## src/rtl/dmem_arbiter.sv

```systemverilog
// dmem_arbiter: shares one single-port data memory between the pipeline MEM stage (A) and a debug port (B).
// A has priority. A waiting B is forced through after STARVE_LIMIT consecutive A wins. Each access takes 2 cycles.
module dmem_arbiter #(
  parameter  int NUM_WORDS    = 512,
  parameter  int STARVE_LIMIT = 4,
  localparam int ADDR_W       = (NUM_WORDS > 1) ? $clog2(NUM_WORDS) : 1,
  localparam int CNT_W        = (STARVE_LIMIT > 0) ? $clog2(STARVE_LIMIT + 1) : 1
) (
  input  logic              CLOCK,
  input  logic              RESET_N,
  input  logic              A_REQ,
  input  logic              A_WE,
  input  logic [31:0]       A_ADDR,
  input  logic [31:0]       A_WDATA,
  output logic              A_GNT,
  output logic              A_DONE,
  output logic [31:0]       A_RDATA,
  output logic              A_ERR,
  input  logic              B_REQ,
  input  logic              B_WE,
  input  logic [31:0]       B_ADDR,
  input  logic [31:0]       B_WDATA,
  output logic              B_GNT,
  output logic              B_DONE,
  output logic [31:0]       B_RDATA,
  output logic              B_ERR,
  output logic              MEM_EN,
  output logic              MEM_WE,
  output logic [ADDR_W-1:0] MEM_ADDR,
  output logic [31:0]       MEM_WDATA,
  input  logic [31:0]       MEM_RDATA,
  output logic              BUSY
);

  typedef enum logic [1:0] {IDLE, ACCESS, RESP} state_t;

  localparam logic [32:0] BYTE_LIMIT = 33'(NUM_WORDS) << 2;
  localparam logic [CNT_W-1:0] CNT_MAX = CNT_W'(STARVE_LIMIT);

  function automatic logic addr_err(input logic [31:0] addr);
    return (addr[1:0] != 2'b00) || ({1'b0, addr} >= BYTE_LIMIT);
  endfunction

  state_t            state_q, state_d;
  logic [CNT_W-1:0]  starve_cnt_q, starve_cnt_d;
  logic              we_q, we_d;
  logic              err_q, err_d;
  logic              win_b_q, win_b_d;
  logic              a_gnt_q, a_gnt_d, b_gnt_q, b_gnt_d;
  logic              a_done_q, a_done_d, b_done_q, b_done_d;
  logic              a_err_q, a_err_d, b_err_q, b_err_d;
  logic [31:0]       a_rdata_q, a_rdata_d, b_rdata_q, b_rdata_d;
  logic              mem_en_q, mem_en_d, mem_we_q, mem_we_d;
  logic [ADDR_W-1:0] mem_addr_q, mem_addr_d;
  logic [31:0]       mem_wdata_q, mem_wdata_d;

  logic              pick_b;
  logic              sel_we;
  logic [31:0]       sel_addr;
  logic [31:0]       sel_wdata;
  logic              sel_err;
  logic [31:0]       rd_capture;

  always_comb begin
    pick_b    = B_REQ && (!A_REQ || (starve_cnt_q == CNT_MAX));
    sel_we    = pick_b ? B_WE    : A_WE;
    sel_addr  = pick_b ? B_ADDR  : A_ADDR;
    sel_wdata = pick_b ? B_WDATA : A_WDATA;
    sel_err   = addr_err(sel_addr);
  end

  always_comb begin
    state_d      = state_q;
    starve_cnt_d = starve_cnt_q;
    we_d         = we_q;
    err_d        = err_q;
    win_b_d      = win_b_q;
    a_gnt_d      = 1'b0;
    b_gnt_d      = 1'b0;
    a_done_d     = 1'b0;
    b_done_d     = 1'b0;
    a_err_d      = 1'b0;
    b_err_d      = 1'b0;
    a_rdata_d    = a_rdata_q;
    b_rdata_d    = b_rdata_q;
    mem_en_d     = 1'b0;
    mem_we_d     = 1'b0;
    mem_addr_d   = mem_addr_q;
    mem_wdata_d  = mem_wdata_q;
    rd_capture   = (we_q || err_q) ? 32'h0 : MEM_RDATA;

    unique case (state_q)
      IDLE, RESP: begin
        if (A_REQ || B_REQ) begin
          state_d     = ACCESS;
          we_d        = sel_we;
          err_d       = sel_err;
          win_b_d     = pick_b;
          a_gnt_d     = !pick_b;
          b_gnt_d     = pick_b;
          mem_en_d    = !sel_err;
          mem_we_d    = sel_we && !sel_err;
          mem_addr_d  = sel_addr[ADDR_W+1:2];
          mem_wdata_d = sel_wdata;
          // B only counts as starved while it is actually waiting.
          if (pick_b) begin
            starve_cnt_d = '0;
          end else if (B_REQ && (starve_cnt_q < CNT_MAX)) begin
            starve_cnt_d = starve_cnt_q + CNT_W'(1);
          end
        end else begin
          state_d = IDLE;
        end
      end
      ACCESS: begin
        state_d = RESP;
        if (win_b_q) begin
          b_done_d  = 1'b1;
          b_err_d   = err_q;
          b_rdata_d = rd_capture;
        end else begin
          a_done_d  = 1'b1;
          a_err_d   = err_q;
          a_rdata_d = rd_capture;
        end
      end
      default: state_d = IDLE;
    endcase
  end

  always_ff @(posedge CLOCK or negedge RESET_N) begin
    if (!RESET_N) begin
      state_q      <= IDLE;
      starve_cnt_q <= '0;
      we_q         <= 1'b0;
      err_q        <= 1'b0;
      win_b_q      <= 1'b0;
      a_gnt_q      <= 1'b0;
      b_gnt_q      <= 1'b0;
      a_done_q     <= 1'b0;
      b_done_q     <= 1'b0;
      a_err_q      <= 1'b0;
      b_err_q      <= 1'b0;
      a_rdata_q    <= '0;
      b_rdata_q    <= '0;
      mem_en_q     <= 1'b0;
      mem_we_q     <= 1'b0;
      mem_addr_q   <= '0;
      mem_wdata_q  <= '0;
    end else begin
      state_q      <= state_d;
      starve_cnt_q <= starve_cnt_d;
      we_q         <= we_d;
      err_q        <= err_d;
      win_b_q      <= win_b_d;
      a_gnt_q      <= a_gnt_d;
      b_gnt_q      <= b_gnt_d;
      a_done_q     <= a_done_d;
      b_done_q     <= b_done_d;
      a_err_q      <= a_err_d;
      b_err_q      <= b_err_d;
      a_rdata_q    <= a_rdata_d;
      b_rdata_q    <= b_rdata_d;
      mem_en_q     <= mem_en_d;
      mem_we_q     <= mem_we_d;
      mem_addr_q   <= mem_addr_d;
      mem_wdata_q  <= mem_wdata_d;
    end
  end

  assign A_GNT     = a_gnt_q;
  assign B_GNT     = b_gnt_q;
  assign A_DONE    = a_done_q;
  assign B_DONE    = b_done_q;
  assign A_ERR     = a_err_q;
  assign B_ERR     = b_err_q;
  assign A_RDATA   = a_rdata_q;
  assign B_RDATA   = b_rdata_q;
  assign MEM_EN    = mem_en_q;
  assign MEM_WE    = mem_we_q;
  assign MEM_ADDR  = mem_addr_q;
  assign MEM_WDATA = mem_wdata_q;
  assign BUSY      = (state_q != IDLE);

endmodule

```

## config.mk

```make
export PLATFORM = ihp-sg13g2
export DESIGN_NAME = dmem_arbiter
export DESIGN_NICKNAME = d
export VERILOG_FILES = /design/src/rtl/dmem_arbiter.sv
export SDC_FILE = /design/constraint.sdc
export NUM_CORES = 1
export LEC_CHECK = 0
export ABC_AREA = 1
export BUFFER_PORTS_ARGS = -buffer_cell sg13g2_buf_1
export CAP_MARGIN = 10
export CORE_UTILIZATION = 44
export CTS_CLUSTER_DIAMETER = 40
export DETAILED_ROUTE_END_ITERATION = 8
export HOLD_SLACK_MARGIN = 0.12
export PLACE_DENSITY_LB_ADDON = 0.05
export SLEW_MARGIN = 25
export SYNTH_ARGS = -nofsm -noshare
export SYNTH_HDL_FRONTEND = slang
export SYNTH_SLANG_ARGS = --single-unit
export TNS_END_PERCENT = 50
```

## constraint.sdc

```tcl
create_clock -name CLOCK -period 0.8 [get_ports CLOCK]
set_input_delay 0 -clock CLOCK [delete_from_list [all_inputs] [get_ports CLOCK]]
set_output_delay 0 -clock CLOCK [all_outputs]
set_load 0.01 [all_outputs]
```

==> metrics list, run 1 <==
- Timing startpoint of the critical path: starve_cnt_q[0]
- Die Footprint: about 35000 um2
- Detailed routing placed a total of 2.666 mm of wire on Metal4.
* Post-synthesis sequential element count: 121
- Worst slack, placed: -0.1677 ns
* Via Count: approximately 6700
- Routed via count divided by cell count: 5.484
* Clock sink count: 121
- Chip width: ~190 um
- The kind of cell with the highest combined delay along the critical path is simple AND/OR/NAND/NOR gates.
* Max Cap Viol: 0
* Worst-case hold slack: roughly 0.016 ns
- The number of max-fanout violations in the final report came to 1.
- Leakage power: 484.6 nW
- Buffers inserted during clock tree synthesis total just under 50.
- Maximum single-stage delay on the critical path: around 0.18 ns
* Setup slack after layout: -0.1866 ns
- STA classifies the critical path endpoint as a flop.
- Cell depth of the worst setup path: 10
- Total gr overflow: 0
- DRC violations left: 0
- Well Taps: 0
* Routed length on Metal3: roughly 13 mm
* Buffer cell driving the clock tree root: buf_8
* GR Util All Layers: between 10% and 20%
* Clock slew at the register clock pins of the worst setup and hold paths: approximately 0.020 ns
* Routed WL: about 34 mm
* Post-layout net count: about 1400
- Once placement completed, the tool counted placed cells totaling between 900 and 1000.
* Maximum fanout along the worst path: 3
* Final antenna-violating net count: 0
- Clock tree from TritonCTS: built
* Final instance area: between 15000 and 20000 um2
- Violations in the final reports: max-fanout violations, negative setup slack
* Number of hold buffers added after CTS: ~160
- The first detailed-routing pass took 5 iterations.
* Antenna violations before repair: 0
* Leading cell type in the layout, fill and taps excluded: buf_1
- The count of cells in the finished layout, fillers not included, comes to between 1000 and 1500.
* Last weighted congestion value of the routability-driven placer: 0.6196
- Endpoint of the worst-slack reg-to-reg timing path: MEM_ADDR[4]
* Total count of hold-check failures in the final report: 0
- The signal on the critical path passes through nor2_2 -> nand2_2 -> buf_2 -> nand2_2 -> inv_2 -> nor2_2 -> buf_8 -> buf_8 -> nand2_2 -> nand3_1.
- Time the final worst path needs with I/O delays and setup: 0.9866 ns
- Once placement finished, the instance area stood at approximately 13000 um2.
- Critical path destination: MEM_ADDR[4]
- Power per standard cell area: 1362 nW/um2
- Number of top-level pins: 280
- The H-tree was split into 5 levels.
* Number of filler cells placed in the layout: around 750
- Clock latency at the later pin of the worst-skew pair: approximately 0.36 ns
- Post-synthesis to final-layout area growth: 86.87%
- Library cell contributing the largest single delay on the critical path: dfrbpq_2
- The longest clock path from root to sink contains 3 buffers.
- Final antenna diode count: 0
- Most used cells in the layout excluding fill and tap cells: 327 x buf_1, 163 x dlygate4sd3_1, 119 x dfrbpq_1, 112 x a21oi_2, 84 x buf_8
* Count of different cell masters after synthesis: 23
- Gate count of the mapped netlist: 612
* Cell count of the worst reg-to-reg path: 10
- Total nets after synthesis: slightly below 800
- For this block, wires on Metal2 add up to between 15 and 20 mm.
* Number of buffers and inverters on the critical path: 4
- For this run, the top clock speed supported by timing is around 1000 MHz.
- Global-route wire length before repair: approximately 50 mm
- After legalization and detailed placement, the total HPWL measured about 21 mm.
- Average footprint of a synthesized cell: ~17 um2
- The cell area that synthesis handed to floorplanning was between 10000 and 15000 um2.
- Entering global routing, the biggest net connects 17 pins.
- Number of warning messages in the yosys log: 1
* Violation count after the first detailed-routing iteration: 469
* Fraction of layout instances using a drive strength above 1: 27.21%
- Required @ worst endpoint: about 1.0 ns
- The critical path is of the reg2reg type.
* Fraction of the cycle the final worst path needs: 123.3%
- Slew HR: around 92%
- The min-delay analysis places its worst path in the category in2reg.
- RSZ-0062 raised after global routing: yes
* Final Skew: 0.007412 ns
- Summing all flip-flop and latch instances after layout gives slightly below 6000 um2.
* Core footprint: 23080 um2
- For this run, the register share of the synthesized area comes to 57.42%.
- Max Slew Vio Count: 0
* Worst reg2reg setup slack: -0.19 ns
- The floorplan has 40 rows.
- STA classifies the critical path startpoint as a flop.
* Multi-input combinational cell area: a little under 4000 um2
- Critical path's most frequent cell: nand2_2
* Status: finished, violations left
- Buffers placed on the I/O ports in this run total approximately 280.
- After detailed routing, the average wire length per cell comes to 28.18 um.
- Critical path data arrival time: about 1.2 ns
- Initial core utilization: about 45%
- Max IR drop VDD: around 17 mV
- Final setup viols: between 100 and 150
* Launch point of the worst reg-to-reg path: starve_cnt_q[0]
- The number of global-route vias before repair is 6875.
* Chip Height: about 190 um
* Measured slew at the worst slew-check pin: just over 0.2 ns
-- layer usage --
| layer | vias to the layer above | global-route usage (%) | share of wire, % |
|---|---|---|---|
| Metal1 | 3285 | - | - |
| Metal2 | 3120 | 32.63 | 55 |
| Metal3 | 284 | 16.33 | 37 |
| Metal4 | 2 | 2.086 | 7.8 |
| Metal5 | - | 0 | 0.038 |
-- repair_timing --
action                                  4_1_cts  5_1_grt
setup buffers                                19        9
gates resized for setup                     126      102
pin swaps                                    37       16
hold endpoints to repair                    146        4
endpoints found under the setup margin      114      122
-- flip-flops by register name (all words and copies together) (netlist names) --
register,flops
A_RDATA,32
B_RDATA,32
MEM_WDATA,32
MEM_ADDR,9
starve_cnt_q,3
state_q,2
A_DONE,1
A_ERR,1
A_GNT,1
B_DONE,1
B_ERR,1
B_GNT,1
MEM_EN,1
MEM_WE,1
err_q,1
we_q,1
win_b_q,1
-- logic make-up after synthesis --
| kind of cell | Yosys count | share of synthesized area (%) |
|---|---|---|
| and+or+nand+nor | 193 | 15.62 |
| AOI/OAI and AO/OA | 180 | 16.85 |
| DFF | 121 | 57.42 |
| buffers and inverters | 118 | 10.11 |
-- layout make-up --
class	instances	area share, %
Clock buffer	50	7.834
Clock inverter	7	0.1975
Inverter	81	2.549
Multi-Input combinational cell	373	20.46
Sequential cell	121	30.74
Timing Repair Buffer	588	38.21
-- tightest hold or removal path, stage by stage --
cell,delay (ns)
buf_1,0.09
inv_4,0.03
nor2_1,0.04
buf_1,0.06
a21oi_1,0.08
nor2_1,0.04
-- through the flow --
stage	setup TNS [ns]	util, %	power, mW
2_1_floorplan	-0.3797	-	13.73
3_3_place_gp	-6.330	57.53	16.10
3_5_place_dp	-8.929	57.56	16.24
4_1_cts	-9.766	80.41	25.66
5_1_grt	-18.84	83.59	27.29
6_report	-12.41	83.59	26.27
-- worst min-delay path by stage --
stage	slack [ns]	start	endpoint	cells past startpoint
floorplan	0.1	RESET_N	A_DONE	0
global placement	0.17	B_WDATA[2]	MEM_WDATA[2]	3
detailed placement	0.18	B_WDATA[19]	MEM_WDATA[19]	3
CTS	0.0007	B_REQ	starve_cnt_q[2]	6
global route	0.007	B_REQ	starve_cnt_q[2]	6
finish	0.02	B_REQ	starve_cnt_q[2]	6
-- cell usage after synthesis --
library cell	number	area share, %
and2_1	4	0.35
buf_16	2	0.88
inv_4	2	0.21
dfrbpq_1	121	57
inv_1	76	4.0
inv_2	2	0.14
nand3_1	22	1.9
a21oi_1	157	14
a21oi_2	19	2.7
buf_8	7	1.6
nor2_2	5	0.53
buf_4	12	1.7
nand2b_2	1	0.14
nand2_2	34	3.6
nand2_1	65	4.6
buf_2	16	1.4
nor2b_1	2	0.18
nand3b_1	1	0.12
inv_8	1	0.18
nand2b_1	4	0.35
a21o_1	1	0.12
nor2_1	55	3.9
o21ai_1	3	0.26
-- power by group --
part / total (mW) / switching [mW] / internal [mW]
Sequential: 11.7 / 0.766 / 11.0
Clock: 8.36 / 2.40 / 5.95
Combinational: 6.18 / 3.13 / 3.05
Power figures use the tool's default switching activity.
==> run 2, diff against run 1 <==
--- a/config.mk
+++ b/config.mk
@@ -5,10 +5,9 @@
 export SDC_FILE = /design/constraint.sdc
 export NUM_CORES = 1
 export LEC_CHECK = 0
-export ABC_AREA = 1
 export BUFFER_PORTS_ARGS = -buffer_cell sg13g2_buf_1
 export CAP_MARGIN = 10
-export CORE_UTILIZATION = 44
+export CORE_UTILIZATION = 43
 export CTS_CLUSTER_DIAMETER = 40
 export DETAILED_ROUTE_END_ITERATION = 8
 export HOLD_SLACK_MARGIN = 0.12
==> run 2 against run 1 <==
The run still ends with max-fanout violations, negative setup slack unresolved. Fmax down 8.3%. Clock skew up 0.0048 ns. Sequential share of layout area up 4.4 points. First-iteration DRC count up 1.3%. Count of clock-buffer cells in the layout down 1. Routed wire length down 9.8%. Hold slack better by 0.021 ns. Die area down 5.0%. Synthesized cell count down 23%. Critical path type unchanged.
==> metrics list, run 2 <==
* Power per standard cell area: approximately 1200 nW/um2
* Most used cells in the layout excluding fill and tap cells: 309 x buf_1, 149 x dlygate4sd3_1, 119 x dfrbpq_1, 94 x nand2_1, 90 x o21ai_1
* Dominant cells by area after synthesis: dfrbpq_1 63%, o21ai_1 8.6%, mux2_1 8.4%, nand2_1 7.7%, a22oi_1 2.4%
- The cell sitting at the root of the clock tree is a buf_8.
- The number of nets in the synthesized netlist is about 640.
- Antenna violations before repair: 0
* Via Count: about 5800
- In this run the most critical hold path is launched from A_ADDR[19].
- The signal on the critical path passes through or2_1 -> o21ai_1 -> buf_8 -> and2_2 -> buf_8 -> a22oi_1 -> o21ai_1.
* Final antenna-violating net count: 0
* WL/cell: a little over 30 um
- Dividing the synthesized area by the synthesized cell count gives 20.11 um2.
* Well Taps: 0
- The top cell type by area accounts for around 63% of the synthesized area.
* Number of buffers and inverters on the critical path: 2
- Data arrives at the worst endpoint at between 1 and 1.5 ns.
* Measured slew at the worst slew-check pin: between 0.2 and 0.3 ns
* Total count of hold-check failures in the final report: 0
* Last weighted congestion value of the routability-driven placer: 0.6347
- Clock tree from TritonCTS: built
* Pins over their fanout limit: 1
* Final Skew: roughly 0.012 ns
- The path with the worst hold slack has its endpoint at MEM_EN.
- Largest net degree at the start of global routing: 17
- Largest area contributor in the synthesized netlist: dfrbpq_1
* Fraction of the cycle the final worst path needs: 134.4%
* Clock latency at the later pin of the worst-skew pair: 0.37 ns
- Setup repair after global routing could not meet its margin everywhere.
- Static timing analysis puts the maximum clock frequency at between 900 and 1000 MHz.
* Setup slack after layout: -0.2756 ns
- Worst hold path depth: 6
- In this run, the number of DRC markers left after iteration 0 of detailed routing was 475.
- The checks that failed: max-fanout violations, negative setup slack.
* Worst slack, placed: -0.2573 ns
- For this run, the number of Yosys warnings is 1.
- Detail Placement HPWL: 19.70 mm
- Headroom to the max-slew limit came out at between 80% and 90%.
- The worst-case IR drop observed on VDD is between 20 and 30 mV.
* Post-layout net count: ~1200
* Initial core utilization: between 40 and 50%
- Library cell contributing the largest single delay on the critical path: dfrbpq_2
* DRC violations left: 0
- Timing startpoint of the critical path: starve_cnt_q[1]
- Cell types with the highest counts after synthesis: 121 x dfrbpq_1, 101 x nand2_1, 90 x o21ai_1
- Number of levels in the clock H-tree: 5
- Chip Height: between 150 and 200 um
* Detailed-routing iteration count for the pre-antenna-repair pass: 4
* Mapped cell area: 9471 um2
- Maximum fanout along the worst path: 8
- Routed WL: 31.01 mm
* Status: finished, violations left
* Sort of element at the start of the critical path: flop
* Number of input and output port buffers inserted: about 280
- In the routed layout, each cell is associated on average with a via count of about 5.6.
* Clock sink count: between 100 and 150
- For the worst flop-to-flop path, the logic depth is 7.
- Primary FF master, synth: dfrbpq_1
- Summing the sequential cell areas from Yosys gives a little over three fifths of the chip area.
- The synthesized design contains 121 register bits.
- Across all register-to-register paths, the minimum setup slack is -0.28 ns.
- Clock-pin slew was measured on the worst setup and hold paths at 0.03 ns.
- Time the final worst path needs with I/O delays and setup: about 1.1 ns
- No sink is reached through more buffers than the 3 on the longest clock path.
- Summed over all cells, the static leakage comes to about 470 nW.
- The post-route netlist has between 10% and 20% of its cells at a drive strength greater than 1.
- The number of clock buffers added by TritonCTS is 49.
- Compared with the post-synthesis result, the final layout area differs by 78.14%.
- Setup crit end kind: flop
- Final setup viols: around 120
* GR Util All Layers: ~12%
- Kind of critical path: reg2reg
- Number of top-level pins: 280
* Via count of the first global-routing pass: around 6000
- The netlist uses 26 different library cells.
* Core footprint: 21240 um2
- 0 antenna diodes ended up in the layout.
- Cells fill approximately 80% of the core in the end.
- The worst register-to-register path begins at starve_cnt_q[1].
- Class of the tightest hold or removal check: in2reg
* Max Slew Vio Count: 0
- The total overflow left after global routing is 0.
- Leading cell type in the layout, fill and taps excluded: buf_1
- After technology mapping, the gate count stands at 471.
- Required @ worst endpoint: between 1 and 1.5 ns
- The floorplan step defined a die boundary enclosing 33640 um2.
- Summed negative setup slack over all endpoints: -17.87 ns
- Max-cap violations in this run came to 0.
- The first global-routing pass estimated around 45 mm of wire.
- Cell type group with the largest total delay on the critical path: simple AND/OR/NAND/NOR gates
- In this run the critical register-to-register path is captured at MEM_ADDR[3].
- Chip width: 183.4 um
* Top-count cell post-synth: dfrbpq_1
- Maximum single-stage delay on the critical path: 0.18 ns
* Cell depth of the worst setup path: 7
- Site Rows: 38
-- run 2: worst register-to-register path: stages, from the launching register on --
cell and delay [ns]:
dfrbpq_2 0.18, or2_1 0.11, o21ai_1 0.13, buf_8 0.13, and2_2 0.15, buf_8 0.10, a22oi_1 0.06, o21ai_1 0.06
-- run 2: worst max path at each step --
stage          slack (ns)            end
6_report            -0.28    MEM_ADDR[3]
5_1_grt             -0.33  MEM_WDATA[13]
4_1_cts             -0.26  MEM_WDATA[17]
3_5_place_dp        -0.26   MEM_WDATA[5]
3_3_place_gp        -0.23   MEM_WDATA[8]
2_1_floorplan       -0.19  MEM_WDATA[21]
-- run 2: area by class of cell --
class,instances,area [um2]
clock inverters,7,38.10
clock buffers,49,1504
multi-input cells,295,3039
flip-flops and latches,121,5931
repair buffers,528,6213
inverters,26,147.0
fillers,753,4364
-- run 2: cells by family after synthesis --
family                 share of synthesized area (%)
and+or+nand+nor                                11.13
DFF                                            62.59
AOI/OAI and AO/OA                              11.39
buffers and inverters                          5.824
muxes                                          9.062
-- run 2: power by group --
part / total (mW) / internal, mW / switching, mW
combinational: 3.28 / 1.89 / 1.40
sequential: 9.40 / 9.14 / 0.260
clock: 8.31 / 5.94 / 2.37
total: 21.0 / 17.0 / 4.03
-- run 2: what timing repair did --
action,in CTS,in global routing
hold buffers,146,3
setup buffers,7,2
endpoints found under the hold margin,114,6
pin swaps,51,7
endpoints found under the setup margin,115,119
gates resized for setup,47,2
-- run 2: routing by layer --
| metal | global-route usage, % | part of all wire [%] | up-vias | wire (um) |
|---|---|---|---|---|
| Metal5 | 0 | 0.28 | - | 86 |
| Metal4 | 1.242 | 5.9 | 10 | 1825 |
| Metal3 | 17.72 | 41 | 234 | 12830 |
| Metal2 | 30.86 | 52 | 2689 | 16260 |
| Metal1 | - | - | 2825 | - |
-- run 2: through the flow --
step / area (um2) / hold WS (ns) / instances / total power [mW]
after CTS: 16800 / -0.08132 / 1021 / 20.88
after global routing: 16870 / 0.03357 / 1026 / 21.65
final: 16870 / 0.03718 / 1026 / 20.99
after detailed placement: 12410 / 0.1872 / 812 / 11.83
after global placement: 12410 / 0.1799 / 812 / 11.77
after floorplan: 9511 / 0.09701 / 471 / 10.64
==> run 3, diff against run 2 <==
--- a/config.mk
+++ b/config.mk
@@ -5,13 +5,16 @@
 export SDC_FILE = /design/constraint.sdc
 export NUM_CORES = 1
 export LEC_CHECK = 0
+export ABC_AREA = 1
 export BUFFER_PORTS_ARGS = -buffer_cell sg13g2_buf_1
 export CAP_MARGIN = 10
-export CORE_UTILIZATION = 43
+export CORE_UTILIZATION = 44
 export CTS_CLUSTER_DIAMETER = 40
 export DETAILED_ROUTE_END_ITERATION = 8
 export HOLD_SLACK_MARGIN = 0.12
 export PLACE_DENSITY_LB_ADDON = 0.05
+export RECOVER_POWER = 25
+export SKIP_CTS_REPAIR_TIMING = 1
 export SLEW_MARGIN = 25
 export SYNTH_ARGS = -nofsm -noshare
 export SYNTH_HDL_FRONTEND = slang
==> run 3 against run 2 <==
The run still ends with max-fanout violations, negative setup slack unresolved. Sequential share of layout area shrank 2.9 points. Die area grew 5.3%. Total power grew 23%. Routed wire length grew 4.1%. Fmax grew 7.2%. Global-route usage shrank 2.2 points. Clock skew shrank 0.0023 ns. Highest routed layer unchanged.
==> metrics list, run 3 (synthesized netlist as in run 1, its figures left out) <==
- Routed WL: between 30 and 40 mm
- Max IR drop VDD: approximately 22 mV
- Routed length on Metal3: ~12 mm
- Core footprint: between 20000 and 25000 um2
- The initial antenna violation count came to 0.
* Total count of hold-check failures in the final report: 0
- Pwr Total: roughly 26 mW
- In the final layout, the share of cells above drive strength 1 is between 20% and 30%.
- Last weighted congestion value of the routability-driven placer: about 0.62
* Clock sink count: between 100 and 150
- Chip width: around 190 um
- For this run, the number of standard cells in the final layout without fillers is 1195.
- The checks that failed: max-fanout violations, negative setup slack.
* Number of input and output port buffers inserted: 279
- Total gr overflow: 0
- The clock tree synthesis step divided the H-tree into 5 levels.
* Routed via count divided by cell count: roughly 5.4
- Power per standard cell area: 1397 nW/um2
- Critical path data arrival time: 1.24 ns
* Number of buffers and inverters on the critical path: 2
* Well Taps: 0
- Cell type group with the largest total delay on the critical path: simple AND/OR/NAND/NOR gates
- Final Util: 79.72%
- Measured slew at the worst slew-check pin: 0.2474 ns
- Status: finished, violations left
- STA classifies the critical path startpoint as a flop.
- On the worst path, the slowest cell contributes a delay of between 0.15 and 0.2 ns.
- In this run the tightest slew margin relative to its limit is between 90% and 100%.
* Final antenna-violating net count: 0
- Walking the worst path, the cells encountered are nor2_2 -> nand2_2 -> a21oi_2 -> buf_1 -> nor2_2 -> buf_4 -> nand2_2 -> nand3_1.
- Maximum fanout along the worst path: 8
* Fmax achieved: 996.8 MHz
- Kind of critical path: reg2reg
- Setup crit end kind: flop
- Metal3 global-route usage: 15.08%
- Once the floorplan was initialized, standard cells occupied approximately 45% of the core.
- After detailed routing, the wire length on Metal2 is about 18 mm.
- The tree is rooted in a buf_8.
* Fraction of the cycle the final worst path needs: 125.4%
- Final Skew: around 0.01 ns
- Number of buffers between clock root and the deepest sink: 3
* Cell count after placement: ~1000
- Chip Height: ~190 um
* Summed negative setup slack over all endpoints: -12.41 ns
- Setup violations remaining at the end of the flow were counted as between 150 and 200.
- Setup repair after global routing could not meet its margin everywhere.
- Summing all non-filler instances in the final layout gives an area of about 18000 um2.
- Global routing used about a tenth of the available tracks.
- For this design the top-level I/O count stands at 280.
- Dividing the detail-routed wire length by the instance count gives about 27 um.
- Summed over all cells, the static leakage comes to roughly 500 nW.
- Detail Placement HPWL: 21.20 mm
- Max Cap Viol: 0
- Max Slew Vio Count: 0
- Clock tree from TritonCTS: built
- Prior to clock tree synthesis, the placed netlist has a worst setup slack of -0.1677 ns.
- Cts bufs inserted: 49
- At the later pin of the worst-skew pair, clock insertion delay measures between 0.3 and 0.4 ns.
- Worst-case hold slack: approximately 0.018 ns
* Most used cells in the layout excluding fill and tap cells: 328 x buf_1, 150 x dlygate4sd3_1, 119 x dfrbpq_1, 90 x a21oi_1, 86 x a21oi_2
- Via count of the first global-routing pass: a little under 6000
* Required @ worst endpoint: about 1.0 ns
* Time the final worst path needs with I/O delays and setup: ~1 ns
- Pins over their fanout limit: 1
* Final antenna diode count: 0
- The first global-routing pass estimated 40.33 mm of wire.
- In this run, the number of DRC markers left after iteration 0 of detailed routing was 417.
* DRC violations left: 0
* GRT Metal4 Usage: 0%
- Standard cell area after detailed placement: between 10000 and 15000 um2
- The area growth from synthesis to layout is 78.22%.
- Metal2 usage in global routing: about a quarter
- The die covers about 35000 um2.
* Library cell contributing the largest single delay on the critical path: buf_4
- Busiest layer in global routing: Metal2
- Post-layout net count: ~1400
* Detailed-routing iteration count for the pre-antenna-repair pass: 5
* Setup slack after layout: -0.2032 ns
- Class of the tightest hold or removal check: in2reg
* Leading cell type in the layout, fill and taps excluded: buf_1
- Clock slew at the register clock pins of the worst setup and hold paths: around 0.020 ns
- Entering global routing, the biggest net connects 17 pins.
- The floorplan has 40 rows.
- Via Count: roughly 6500
* Sum of Metal4 wire segment lengths after detailed routing: 1.570 mm
-- run 3: routing by layer --
layer / part of all wire [%] / vias up
Metal2: 56 / 2997
Metal1: - / 3232
Metal5: 0.15 / -
Metal3: 39 / 224
Metal4: 4.9 / 5
-- run 3: cell type report --
type	count	area, um2
timing repair buffer	563	6624
sequential	121	5931
fill	894	4679
multi-input combinational	373	3803
clock buffer	50	1511
inverter	81	491.7
clock inverter	7	38.10
-- run 3: worst paths after layout --
| kind | startpoint | to | slack (ns) | cells after the start |
|---|---|---|---|---|
| min reg2reg | A_RDATA[5] | A_RDATA[5] | 0.28 | 2 |
| min | B_REQ | starve_cnt_q[2] | 0.02 | 6 |
| min in group asynchronous | RESET_N | MEM_WDATA[18] | 0.38 | 3 |
| max reg2reg | starve_cnt_q[1] | MEM_ADDR[7] | -0.20 | 8 |
| max | starve_cnt_q[1] | MEM_ADDR[7] | -0.20 | 8 |
| max in group asynchronous | RESET_N | B_RDATA[23] | -0.03 | 5 |
-- run 3: tightest hold or removal path, delay by kind of cell --
family	cells	cell delay [ns]
compound gates	1	0.08
buf+inv	3	0.18
simple gates	2	0.08
-- run 3: power breakdown --
part	switching, mW	internal, mW
clock	2.35	5.95
sequential	0.740	11.0
combinational	2.96	2.74
